===== src/rtl/mux4_sel_arbiter.sv =====
// mux4_sel_arbiter: round-robin arbiter sharing one 4:1 W-bit select path among four requesters
// Ports:
//   clk       rising-edge clock
//   rst_n     asynchronous active-low reset
//   req       level-sensitive request per requester
//   done      current grantee finished (only looked at while granted)
//   E0..E3    W-bit data from each requester
//   grant     registered one-hot grant
//   sel       index of current or last grantee
//   addr_out  data of the grantee, latched when the grant is issued
//   busy      high while a grant is held
//   timeout   one-cycle pulse when a tenure is cut off by the hold limit
module mux4_sel_arbiter #(
    parameter int W        = 5,
    parameter int HOLD_MAX = 15
) (
    input  logic         clk,
    input  logic         rst_n,
    input  logic [3:0]   req,
    input  logic         done,
    input  logic [W-1:0] E0,
    input  logic [W-1:0] E1,
    input  logic [W-1:0] E2,
    input  logic [W-1:0] E3,
    output logic [3:0]   grant,
    output logic [1:0]   sel,
    output logic [W-1:0] addr_out,
    output logic         busy,
    output logic         timeout
);
    typedef enum logic [1:0] {IDLE, GRANT, RELEASE} state_t;
    state_t       r_state;
    logic [7:0]   r_cnt;
    logic [1:0]   r_last;
    logic [1:0]   w_k;
    logic [W-1:0] w_data;
    logic         w_exit;
    // Scan from the furthest position back to the nearest so the nearest set bit after r_last wins.
    always_comb begin
        w_k = r_last;
        for (int i = 4; i >= 1; i--)
            if (req[r_last + 2'(i)]) w_k = r_last + 2'(i);
    end
    assign w_data = (w_k == 2'd0) ? E0 : (w_k == 2'd1) ? E1 : (w_k == 2'd2) ? E2 : E3;
    assign w_exit = done || !req[sel] || (r_cnt == 8'(HOLD_MAX - 1));
    always_ff @(posedge clk or negedge rst_n) begin
        if (!rst_n) begin
            r_state  <= IDLE;
            r_cnt    <= '0;
            r_last   <= 2'd3;
            grant    <= '0;
            sel      <= '0;
            addr_out <= '0;
            busy     <= 1'b0;
            timeout  <= 1'b0;
        end else begin
            timeout <= 1'b0;
            case (r_state)
                IDLE: if (|req) begin
                    r_state  <= GRANT;
                    grant    <= 4'b0001 << w_k;
                    sel      <= w_k;
                    addr_out <= w_data;
                    busy     <= 1'b1;
                    r_last   <= w_k;
                    r_cnt    <= '0;
                end
                GRANT: if (w_exit) begin
                    r_state <= RELEASE;
                    grant   <= '0;
                    busy    <= 1'b0;
                    // Only the hold limit raises timeout; done and withdrawal take precedence.
                    timeout <= !done && req[sel];
                end else begin
                    r_cnt <= (r_cnt == 8'hFF) ? r_cnt : r_cnt + 8'd1;
                end
                default: r_state <= IDLE;
            endcase
        end
    end
endmodule

===== config.mk =====
export PLATFORM = asap7
export DESIGN_NAME = mux4_sel_arbiter
export DESIGN_NICKNAME = d
export VERILOG_FILES = /design/src/rtl/mux4_sel_arbiter.sv
export SDC_FILE = /design/constraint.sdc
export NUM_CORES = 1
export LEC_CHECK = 0
export BUFFER_PORTS_ARGS = -buffer_cell BUFx2_ASAP7_75t_R
export CORE_AREA = 1 1 7.3 7.5
export CORNER = TC
export DETAILED_ROUTE_END_ITERATION = 10
export DIE_AREA = 0 0 8.3 8.5
export PLACE_DENSITY = 0.81
export SYNTH_ARGS = -nofsm -noshare
export SYNTH_HDL_FRONTEND = slang
export SYNTH_SLANG_ARGS = --single-unit

===== constraint.sdc =====
# times in ps, capacitances in fF
create_clock -name clk -period 382 [get_ports clk]
set_clock_uncertainty 10 [all_clocks]
set_input_delay 76.4 -clock clk [delete_from_list [all_inputs] [get_ports clk]]
set_output_delay 76.4 -clock clk [all_outputs]
set_load 2 [all_outputs]

Yosys cells after proc, flatten, opt, wreduce, memory -nomap -nowiden
Cells that the tools add are included.
{"block": "word_totals", "register_bits": 25, "output_inout_bits": 13, "wordCells": 68}
{"block": "op_classes", "addsub": 4, "order_cmp": 4, "eq_ne": 9, "n_shift": 1, "n_mux": 29, "reduce_logical": 13}
{"operator": "two-way mux 8 bit", "n": 3}
{"operator": "one-hot mux 8 bit (2 select lines)", "n": 1}
{"operator": "two-way mux 5 bit", "n": 3}
{"operator": "less-than comparator 2 x 3 -> 1 bit, second input constant", "n": 4}
{"operator": "two-way mux 2 bit", "n": 5}
{"operator": "adder 8 x 1 -> 8 bit, second input constant", "n": 1}
{"operator": "binary-select mux 1 bit (select 2 bit)", "n": 4}
{"operator": "== test 8 x 4 -> 1 bit, second input constant", "n": 1}
{"operator": "== test 8 bit, second input constant", "n": 1}
{"operator": "two-way mux 1 bit", "n": 8}
{"operator": "two-way mux 4 bit", "n": 2}
{"operator": "!= test 2 bit, second input constant", "n": 4}
{"operator": "one-hot mux 4 bit (2 select lines)", "n": 1}
{"operator": "adder 2 bit, second input constant", "n": 2}
{"operator": "== test 2 x 1 -> 1 bit, second input constant", "n": 2}
{"operator": "logical NOT 2 bit", "n": 2}
{"operator": "one-hot mux 2 bit (2 select lines)", "n": 1}
{"operator": "AND reduction 2 bit", "n": 2}
{"operator": "AND reduction 4 bit", "n": 1}
{"operator": "OR reduction 4 bit", "n": 1}
{"operator": "left shift 1 x 2 -> 4 bit, first input constant", "n": 1}
{"operator": "AND reduction 3 bit", "n": 1}
{"operator": "adder 2 x 1 -> 2 bit, second input constant", "n": 1}
{"operator": "== test 2 bit, second input constant", "n": 1}
{"operator": "other kinds (5)", "n": 7}

Longest topological paths before layout
Gate-level depths: netlist of run 1.
{"block": "logic_depth", "word_depth": 10, "ltp_mapped": 7, "mapped_depth_nobuf": 6}

Least setup slack after synthesis of run 1
No wires, ideal clock.
{"block": "synth_timing", "kind": "reg-to-reg", "start": "register sel[0]", "end": "register r_cnt[4]", "setup_time_ps": 24.6, "t_arrival_ps": 270.2, "path_slack_ps": 77.2, "path_stages_with_launch": 7, "n_path_buf": 0, "synth_period_minus_slack_ps": 304.8, "path_cell_list": "DFFASRHQNx1 NAND2x1 OA211x2 OR4x2 OA31x2 OR4x1 AOI21x1"}
{"block": "synth_between", "elab_chain_cells": 7}
{"element": "from (decl)", "line_no": "26", "text": "output logic [1:0] sel,"}
{"element": "from (signal assigned)", "line_no": "62", "text": "sel <= w_k;"}
{"element": "binary-select mux 1 bit (select 2 bit)", "line_no": "45", "text": "assign w_exit = done || !req[sel] || (r_cnt == 8'(HOLD_MAX - 1));"}
{"element": "two-way mux 1 bit (not written as such)", "line_no": "45"}
{"element": "logical NOT 1 bit", "line_no": "45"}
{"element": "logical OR 1 bit (2 in series)", "line_no": "45"}
{"element": "!= test 2 bit (no source line)"}
{"element": "AND reduction 4 bit (no source line)"}
{"element": "to (signal assigned)", "line_no": "75", "text": "r_cnt <= (r_cnt == 8'hFF) ? r_cnt : r_cnt + 8'd1;"}
{"element": "to (decl)", "line_no": "33", "text": "logic [7:0] r_cnt;"}
No other way between the ends. The select of a mux whose other input is x is not followed.
A chain may end at the register's enable or synchronous reset.

Worst setup path after layout of run 1
Same ends and word-level chain as after synthesis.

==> out/metrics.yaml, run 1 <==
global_routing:
  grt_pass1_wl_um: 670
  first_global_vias: 1577
  grtUsageTotal_pct: 7.407
  grt.overflow.total: 0
  grt_max_degree: 26
die:
  die_h_um: 8.500
  ios: 40
  fp.dieW_um: 8.300
  core_area_um2: 38.90
  initial_core_util_pct: 53.04
  die_area_um2: 70.55
  num_rows: 23
synthesis:
  ys_ff_latch: 25
  yosys.area.top_type: "DFFASRHQNx1"
  ys_seq_area_share_pct: 45.94
  yosys_warnings: 1
  syn_area_per_cell_um2: 0.1394
  yosysUniqueCellTypes: 27
  synthTopCellsByArea: "DFFASRHQNx1 46%, AND2x2 8.1%, AO21x1 5.5%, AOI21x1 5.1%, INVx1 4.9%"
  synth_cells: 148
  syn-cell-area_um2: 20.63
  synth_top_area_share_pct: 45.94
critical_path:
  cp_slowest_cell: "DFFASRHQNx1"
  max_stage_delay_ps: 87
  path_class: "flip-flop to flip-flop"
  cp.required_ps: 403
  reg2reg_depth: 6
  r2r-end: "r_cnt[4]"
  crit_fanout: 7
  worstPathArrival_ps: 343
  r2r-start: "sel[0]"
  end_kind: "flip-flop"
  crit_chain: "NAND2x1, OA211x2, OR4x2, OA31x2, OR4x1, AOI21x1"
  cp-start-kind: "flip-flop"
  r2r_slack_ps: 60
timing:
  setup_violations: 0
  timing.slew.headroom_pct: 64.63
  fin_hold_ws_ps: 22.63
  rsz0062_at_grt: "no"
  tightestPinTransition_ps: 113.2
  post-route-min-period_ps: 321.6
  fin_crit_sh_pct: 84.19
  hold_viol: 0
  fmax_mhz: 3109
  finalMaxSlewViolations: 0
  fin_setup_tns_ps: 0
drt:
  via_per_inst: 5.931
  via_count: 1536
  drt-total-wl_um: 398
  post-route-drc-count: 0
  drt_iter0_markers: 31
  avgRoutedWirePerCell_um: 1.537
  route.antenna.remaining_nets: 0
  dr.pass1.iters: 4
layout:
  nets: 241
  final_area_um2: 26.16
  areaGrowthSynthToFinish_pct: 26.78
  nFillCells: 217
  utilization_pct: 67.24
  drive_above_1_share_pct: 35.21
  antenna_cells: 0
pwr:
  finalPower_w: 0.0003666
  leakage_nw: 16.93
  p_per_area_nw_per_um2: 14010
  peakVddDrop_v: 0.003318
min_path:
  hold_class: "input pin to asynchronous set/reset pin"
place:
  dpl.hpwl_um: 318.1
  place_congestion: 0.5164
  io_buffers: 39
  placed_area_um2: 25.73
cts:
  cts-root-buf: "BUFx2"
  clk_path_buf_depth: 2
  cts_resized: 0
  cts.clk_slew.worst_paths_ps: 42
  cts_setup_buffers: 0
  holdBufCountCts: 0
  cts_tree: "done"
  cts.htree.levels: 1
  cts.sinks: 25
  insertion_delay_ps: 49
  numCtsBuffers: 3
run_status:
  outcome: "finished, final reports clean"
job:
  drv.max_cap_violation_count: 0
==> area by class of cell <==
cell class                      instances  area, um2  area share, %
Tap cell                               46      1.341          5.128
Clock buffer                            4     0.4228          1.617
Multi-Input combinational cell         95      9.798          37.46
Timing Repair Buffer                   40      2.931          11.20
Inverter                               24      1.094          4.181
Sequential cell                        25      9.477          36.23
Tie cell                               25      1.094          4.181
==> synth_stat cells <==
cell type	number
AND2x2	19
AND3x1	2
AND3x2	1
AND4x1	1
AND5x1	1
AO21x1	13
AO221x1	5
AO32x1	4
AOI21x1	9
BUFx2	3
DFFASRHQNx1	25
INVx1	23
INVx4	1
NAND2x1	6
NAND3x1	1
NOR2x1	3
OA211x2	5
OA21x2	1
OA31x2	1
OAI21x1	7
OR2x2	2
OR3x1	8
OR4x1	3
OR4x2	1
OR5x1	1
TIEHIx1	1
XNOR2x1	1
==> worst max path at each step <==
stage	startpoint	end	depth (start not counted)
6_report	sel[0]	r_cnt[4]	6
4_1_cts	sel[1]	r_cnt[4]	5
5_1_grt	r_cnt[0]	r_cnt[4]	6
3_5_place_dp	req[0]	r_cnt[4]	7
3_3_place_gp	req[0]	r_cnt[4]	7
2_1_floorplan	sel[0]	r_cnt[4]	6
==> cells by family (layout without fill, tap and decap cells) <==
group                     after synthesis  count (layout)  share of synthesized area [%]
xor gates and xnor gates                1               1                         0.8481
other                                   1              25                         0.2120
AOI/OAI and AO/OA                      45              45                          24.73
buffers and inverters                  27              68                          6.360
and+or+nand+nor                        49              49                          21.91
DFF                                    25              25                          45.94
==> sequential cells by signal (all words and copies together), names as in the netlist <==
| name | count |
|---|---|
| addr_out | 5 |
| busy | 1 |
| grant | 4 |
| r_cnt | 8 |
| r_last | 2 |
| r_state | 2 |
| sel | 2 |
| timeout | 1 |
==> cell usage in the layout (no fill, tap or decap), drive strengths merged, types with 2 or more instances in the layout <==
cell type	netlist	routed
BUF	3	44
DFFASRHQN	25	25
TIEHI	1	25
INV	24	24
AND2	19	19
AO21	13	13
AOI21	9	9
OR3	8	8
OAI21	7	7
NAND2	6	6
OA211	5	5
AO221	5	5
AO32	4	4
OR4	4	4
NOR2	3	3
AND3	3	3
OR2	2	2
==> per-layer routing <==
layer / track usage [%] / wire length, um / up-vias
M1: - / - / 615
M2: 15.68 / 137 / 820
M4: 1.668 / 41 / 21
M7: 0 / 0 / -
M6: 0 / 0 / 0
M5: 3.331 / 20 / 0
M3: 15.57 / 199 / 80
==> power by group <==
group / switching [W] / total [W] / internal (W)
Combinational: 0.000113 / 0.000208 / 0.0000947
Clock: 0.0000225 / 0.0000416 / 0.0000191
Sequential: 0.0000193 / 0.000117 / 0.0000981
Total: 0.000155 / 0.000367 / 0.000212
==> metrics by stage <==
step / cells / setup WS, ps
5_1_grt: 259 / 54.05
3_3_place_gp: 255 / 51.70
6_report: 259 / 60.38
4_1_cts: 259 / 61.19
2_1_floorplan: 172 / 77.25
3_5_place_dp: 255 / 45.75
==> critical path: cells and delay by family, from the launching register on <==
kind | cells | cell delay [ps]
simple gates | 3 | 113
compound gates | 3 | 92
flops | 1 | 87
Power figures use the tool's default switching activity.
==> inputs of run 2 (changes only) <==
Settings changed: ABC_AREA set to 1, CORE_AREA 1 1 7.3 7.5 to 1 1 8.7 8.9, DIE_AREA 0 0 8.3 8.5 to 0 0 9.7 9.9, PLACE_DENSITY 0.81 to 0.77.
Clock period 382 ps to 270 ps, I/O delays scaled along.
==> run 2 against run 1 <==
Net effect:
- the flow now finishes with violations (negative hold slack, negative setup slack)
- register-to-register slack worse by 120 ps
- utilization up 1.1 points
- synthesized cell count grew 61%
- sequential power rose by 45%
- clock power is 19% higher
- critical endpoint is now addr_out[0]
- maximum frequency shrank 1.1%
- non-clock buffer count increased by 50
- synthesized area increased by 41%
- via count grew 49%
- die area rose by 36%
- combinational power grew to 4.1 times the previous value
- largest cell class unchanged
- power rose to 2.9 times the previous value
==> out/metrics.yaml, run 2 <==
synthesis:
  syn_area_per_cell_um2: 0.1226  # -12%
  yosys_warnings: 1  # unchanged
  synth_top_area_share_pct: 32.47  # -13 points
  yosys.area.top_type: "DFFASRHQNx1"
  ys.flop_type: "DFFASRHQNx1"
  synthAdderAreaFrac_pct: 0  # unchanged
  ys_seq_area_share_pct: 32.47  # -13 points
  ys_ff_latch: 25  # unchanged
  synth_commonest_cells: "44 x INVx1, 35 x NAND2x1, 25 x DFFASRHQNx1, 25 x OAI21x1"
  synth_compound_area_share_pct: 25.67  # +0.94 points
  synth_cells: 238  # +61%
  synthSimpleGateAreaFrac_pct: 27.12  # +5.2 points
  synth_comb_area_leader: "simple AND/OR/NAND/NOR gates"
  yosys.area_share.xor_xnor_pct: 1.748  # +0.90 points
  synthTopCellsByArea: "DFFASRHQNx1 32%, NAND2x1 10%, OAI21x1 10%, AOI21x1 8.0%, INVx1 6.6%"
  yosysUniqueCellTypes: 30  # +11%
  syn-cell-area_um2: 29.19  # +41%
  synth.most_common_cell: "INVx1"
  async_reset_ff_share_pct: 100.0  # unchanged
layout:
  largest_register: "r_cnt"
  final_cells: 405  # +56%
  nets: 377  # +56%
  final_cell_mix: "46 x BUFx3, 43 x INVx1, 42 x BUFx2"
  top_regs: "r_cnt: 8 flops, addr_out: 5 flops, grant: 4 flops"
  final_common_cell: "BUFx3"
  antenna_cells: 0  # unchanged
  drive_above_1_share_pct: 39.54  # +4.3 points
  largest_reg_flops: 8  # unchanged
  final_area_um2: 39.64  # +52%
  areaGrowthSynthToFinish_pct: 35.81
critical_path:
  path_depth: 12  # +6
  crit_buf_inv: 3  # +3
  worstSetupStartpoint: "r_last[0]"
  r2r-end: "addr_out[0]"
  end_kind: "flip-flop"
  path_class: "flip-flop to flip-flop"
  cp-start-kind: "flip-flop"
  crit_fanout: 6  # -1
  cp-endpoint: "addr_out[0]"
  cp_top_family: "simple AND/OR/NAND/NOR gates"
  max_stage_delay_ps: 72  # -16 ps
  reg2reg_depth: 12  # +6
  cp.required_ps: 298  # -105 ps
  cp_slowest_cell: "DFFASRHQNx1"
  crit_chain: "BUFx6f, INVx6, NAND2x2, NAND2x2, AND2x2, INVx2, OAI21x1, NAND2x1, AOI21x1, NAND2x1, AOI21x1, OAI21x1"
  worstPathArrival_ps: 353  # +11 ps
  r2r-start: "r_last[0]"
  r2r_slack_ps: -55  # -116 ps
pwr:
  pwr-share-seq_pct: 15.9  # -16 points
  clkPwrFrac_pct: 4.6  # -6.8 points
  p_int_w: 0.0005170  # +140%
  p_per_area_nw_per_um2: 27020  # +93%
  swShare_pct: 51.73  # +9.5 points
  power.switching_w: 0.0005542  # +260%
  leakage_nw: 30.38  # +79%
  comb_power_share_pct: 79.5  # +23 points
  peakVddDrop_v: 0.008323  # +150%
timing:
  fmax_mhz: 3075  # -1.1%
  post-route-min-period_ps: 325.2  # +3.605 ps
  fin_hold_ws_ps: -2.304  # -24.94 ps
  hold_viol: 4  # +4
  finalMaxSlewViolations: 0  # unchanged
  fin_setup_tns_ps: -704.0  # -704.0 ps
  setup_violations: 21  # +21
  timing.slew.headroom_pct: 63.52  # -1.1 points
  tightestPinTransition_ps: 116.7  # +3.524 ps
  rsz0062_at_grt: "yes"
  fin_crit_sh_pct: 120.5  # +36 points
  setup_ws_ps: -55.23  # -115.6 ps
run_status:
  outcome: "complete, but fails checks"
  violations: "negative hold slack, negative setup slack"
cts:
  clk_path_buf_depth: 2  # unchanged
  cts.clk_slew.worst_paths_ps: 48  # +6 ps
  cts.htree.levels: 1  # unchanged
  insertion_delay_ps: 53  # +3 ps
  cts_tree: "done"
  cts.sinks: 25  # unchanged
  holdBufCountCts: 0  # unchanged
  numCtsBuffers: 3  # unchanged
  cts-root-buf: "BUFx2"
drt:
  drt_iter0_markers: 31  # unchanged
  drt-total-wl_um: 559  # +40%
  dr.pass1.iters: 3  # -1
  route.antenna.remaining_nets: 0  # unchanged
  post-route-drc-count: 0  # unchanged
  wl_m2_um: 203  # +48%
  wl_m4_um: 54  # +32%
  wl_m3_um: 285  # +43%
  via_per_inst: 5.657  # -4.6%
  via_count: 2291  # +49%
  avgRoutedWirePerCell_um: 1.380  # -10%
place:
  dpl.hpwl_um: 450.1  # +41%
  dp_slack_ps: -69.06  # -114.8 ps
  placed_area_um2: 37.53  # +46%
  io_buffers: 39  # unchanged
  dp.cells: 391  # +53%
  place_congestion: 0.5374  # +4.1%
job:
  drv.max_cap_violation_count: 0  # unchanged
die:
  num_rows: 28  # +22%
  fp.dieW_um: 9.700  # +17%
  core_area_um2: 57.97  # +49%
  initial_core_util_pct: 50.35  # -2.7 points
  die_area_um2: 96.03  # +36%
  die_h_um: 9.900  # +16%
  ios: 40  # unchanged
global_routing:
  grt_max_degree: 26  # unchanged
  grt_pass1_wl_um: 933  # +39%
  first_global_vias: 2188  # +39%
  grtUsageTotal_pct: 7.257  # -0.15 points
  grt.overflow.total: 0  # unchanged
min_path:
  hold_class: "input pin to asynchronous set/reset pin"
## run 2: stage by stage
step                util [%]  hold WS [ps]  total power (W)
floorplan                  -         17.33        0.0008058
global placement       64.74         46.78        0.0009444
detailed placement     64.74         46.79        0.0009554
CTS                    67.71         1.705         0.001059
global route           68.39      -0.03272         0.001117
finish                 68.39        -2.304         0.001071
## run 2: metal layers
metal,part of all wire (%),track usage (%)
M5,2.7,1.935
M6,0,0
M7,0,0
M2,36,15.22
M3,51,15.55
M4,9.7,2.439
## run 2: repair_timing
| item | in CTS | in global routing |
|---|---|---|
| endpoints found under the setup margin | 21 | 22 |
| resized for setup | 17 | 3 |
| pin swaps | 15 | 9 |
| cloned | 1 | 0 |
| setup buffers | 6 | 4 |
## run 2: area by class of cell
class | count | area (um2)
flip-flops and latches | 25 | 9.477
repair buffers | 90 | 7.596
clock buffers | 3 | 0.2187
clock inverters | 1 | 0.08748
multi-input cells | 152 | 16.96
tie cells | 25 | 1.094
fillers | 305 | 18.33
well taps | 56 | 1.633
inverters | 53 | 2.581
## run 2: logic make-up after synthesis
family / after synthesis
xor+xnor: 3
other cells: 1
flops: 25
compound gates: 69
simple gates: 80
buf+inv: 60
## run 2: power groups by stage
| stage | clock network, W | logic (W) | registers [W] |
|---|---|---|---|
| 2_1_floorplan | 0 | 0.000633 | 0.000173 |
| 3_3_place_gp | 0 | 0.000771 | 0.000173 |
| 3_5_place_dp | 0 | 0.000782 | 0.000174 |
| 4_1_cts | 0.0000497 | 0.000839 | 0.000170 |
| 5_1_grt | 0.0000517 | 0.000893 | 0.000172 |
| 6_report | 0.0000496 | 0.000851 | 0.000170 |
## run 2: worst min path at each step
stage / startpoint / endpoint / slack [ps] / cells after the start
after floorplan: rst_n / r_last[0] / 17 / 0
after global placement: grant[0] / grant[0] / 47 / 1
after detailed placement: grant[0] / grant[0] / 47 / 1
after CTS: rst_n / r_cnt[2] / 2 / 1
after global routing: rst_n / r_cnt[1] / -0.03 / 1
final: rst_n / r_cnt[4] / -2 / 1
## run 2: worst reg2reg max path: cells and delay by family, from the launching register on
kind	cells	stage delay [ps]
DFF	1	72
buffers and inverters	3	51
and+or+nand+nor	5	104
AOI/OAI and AO/OA	4	76
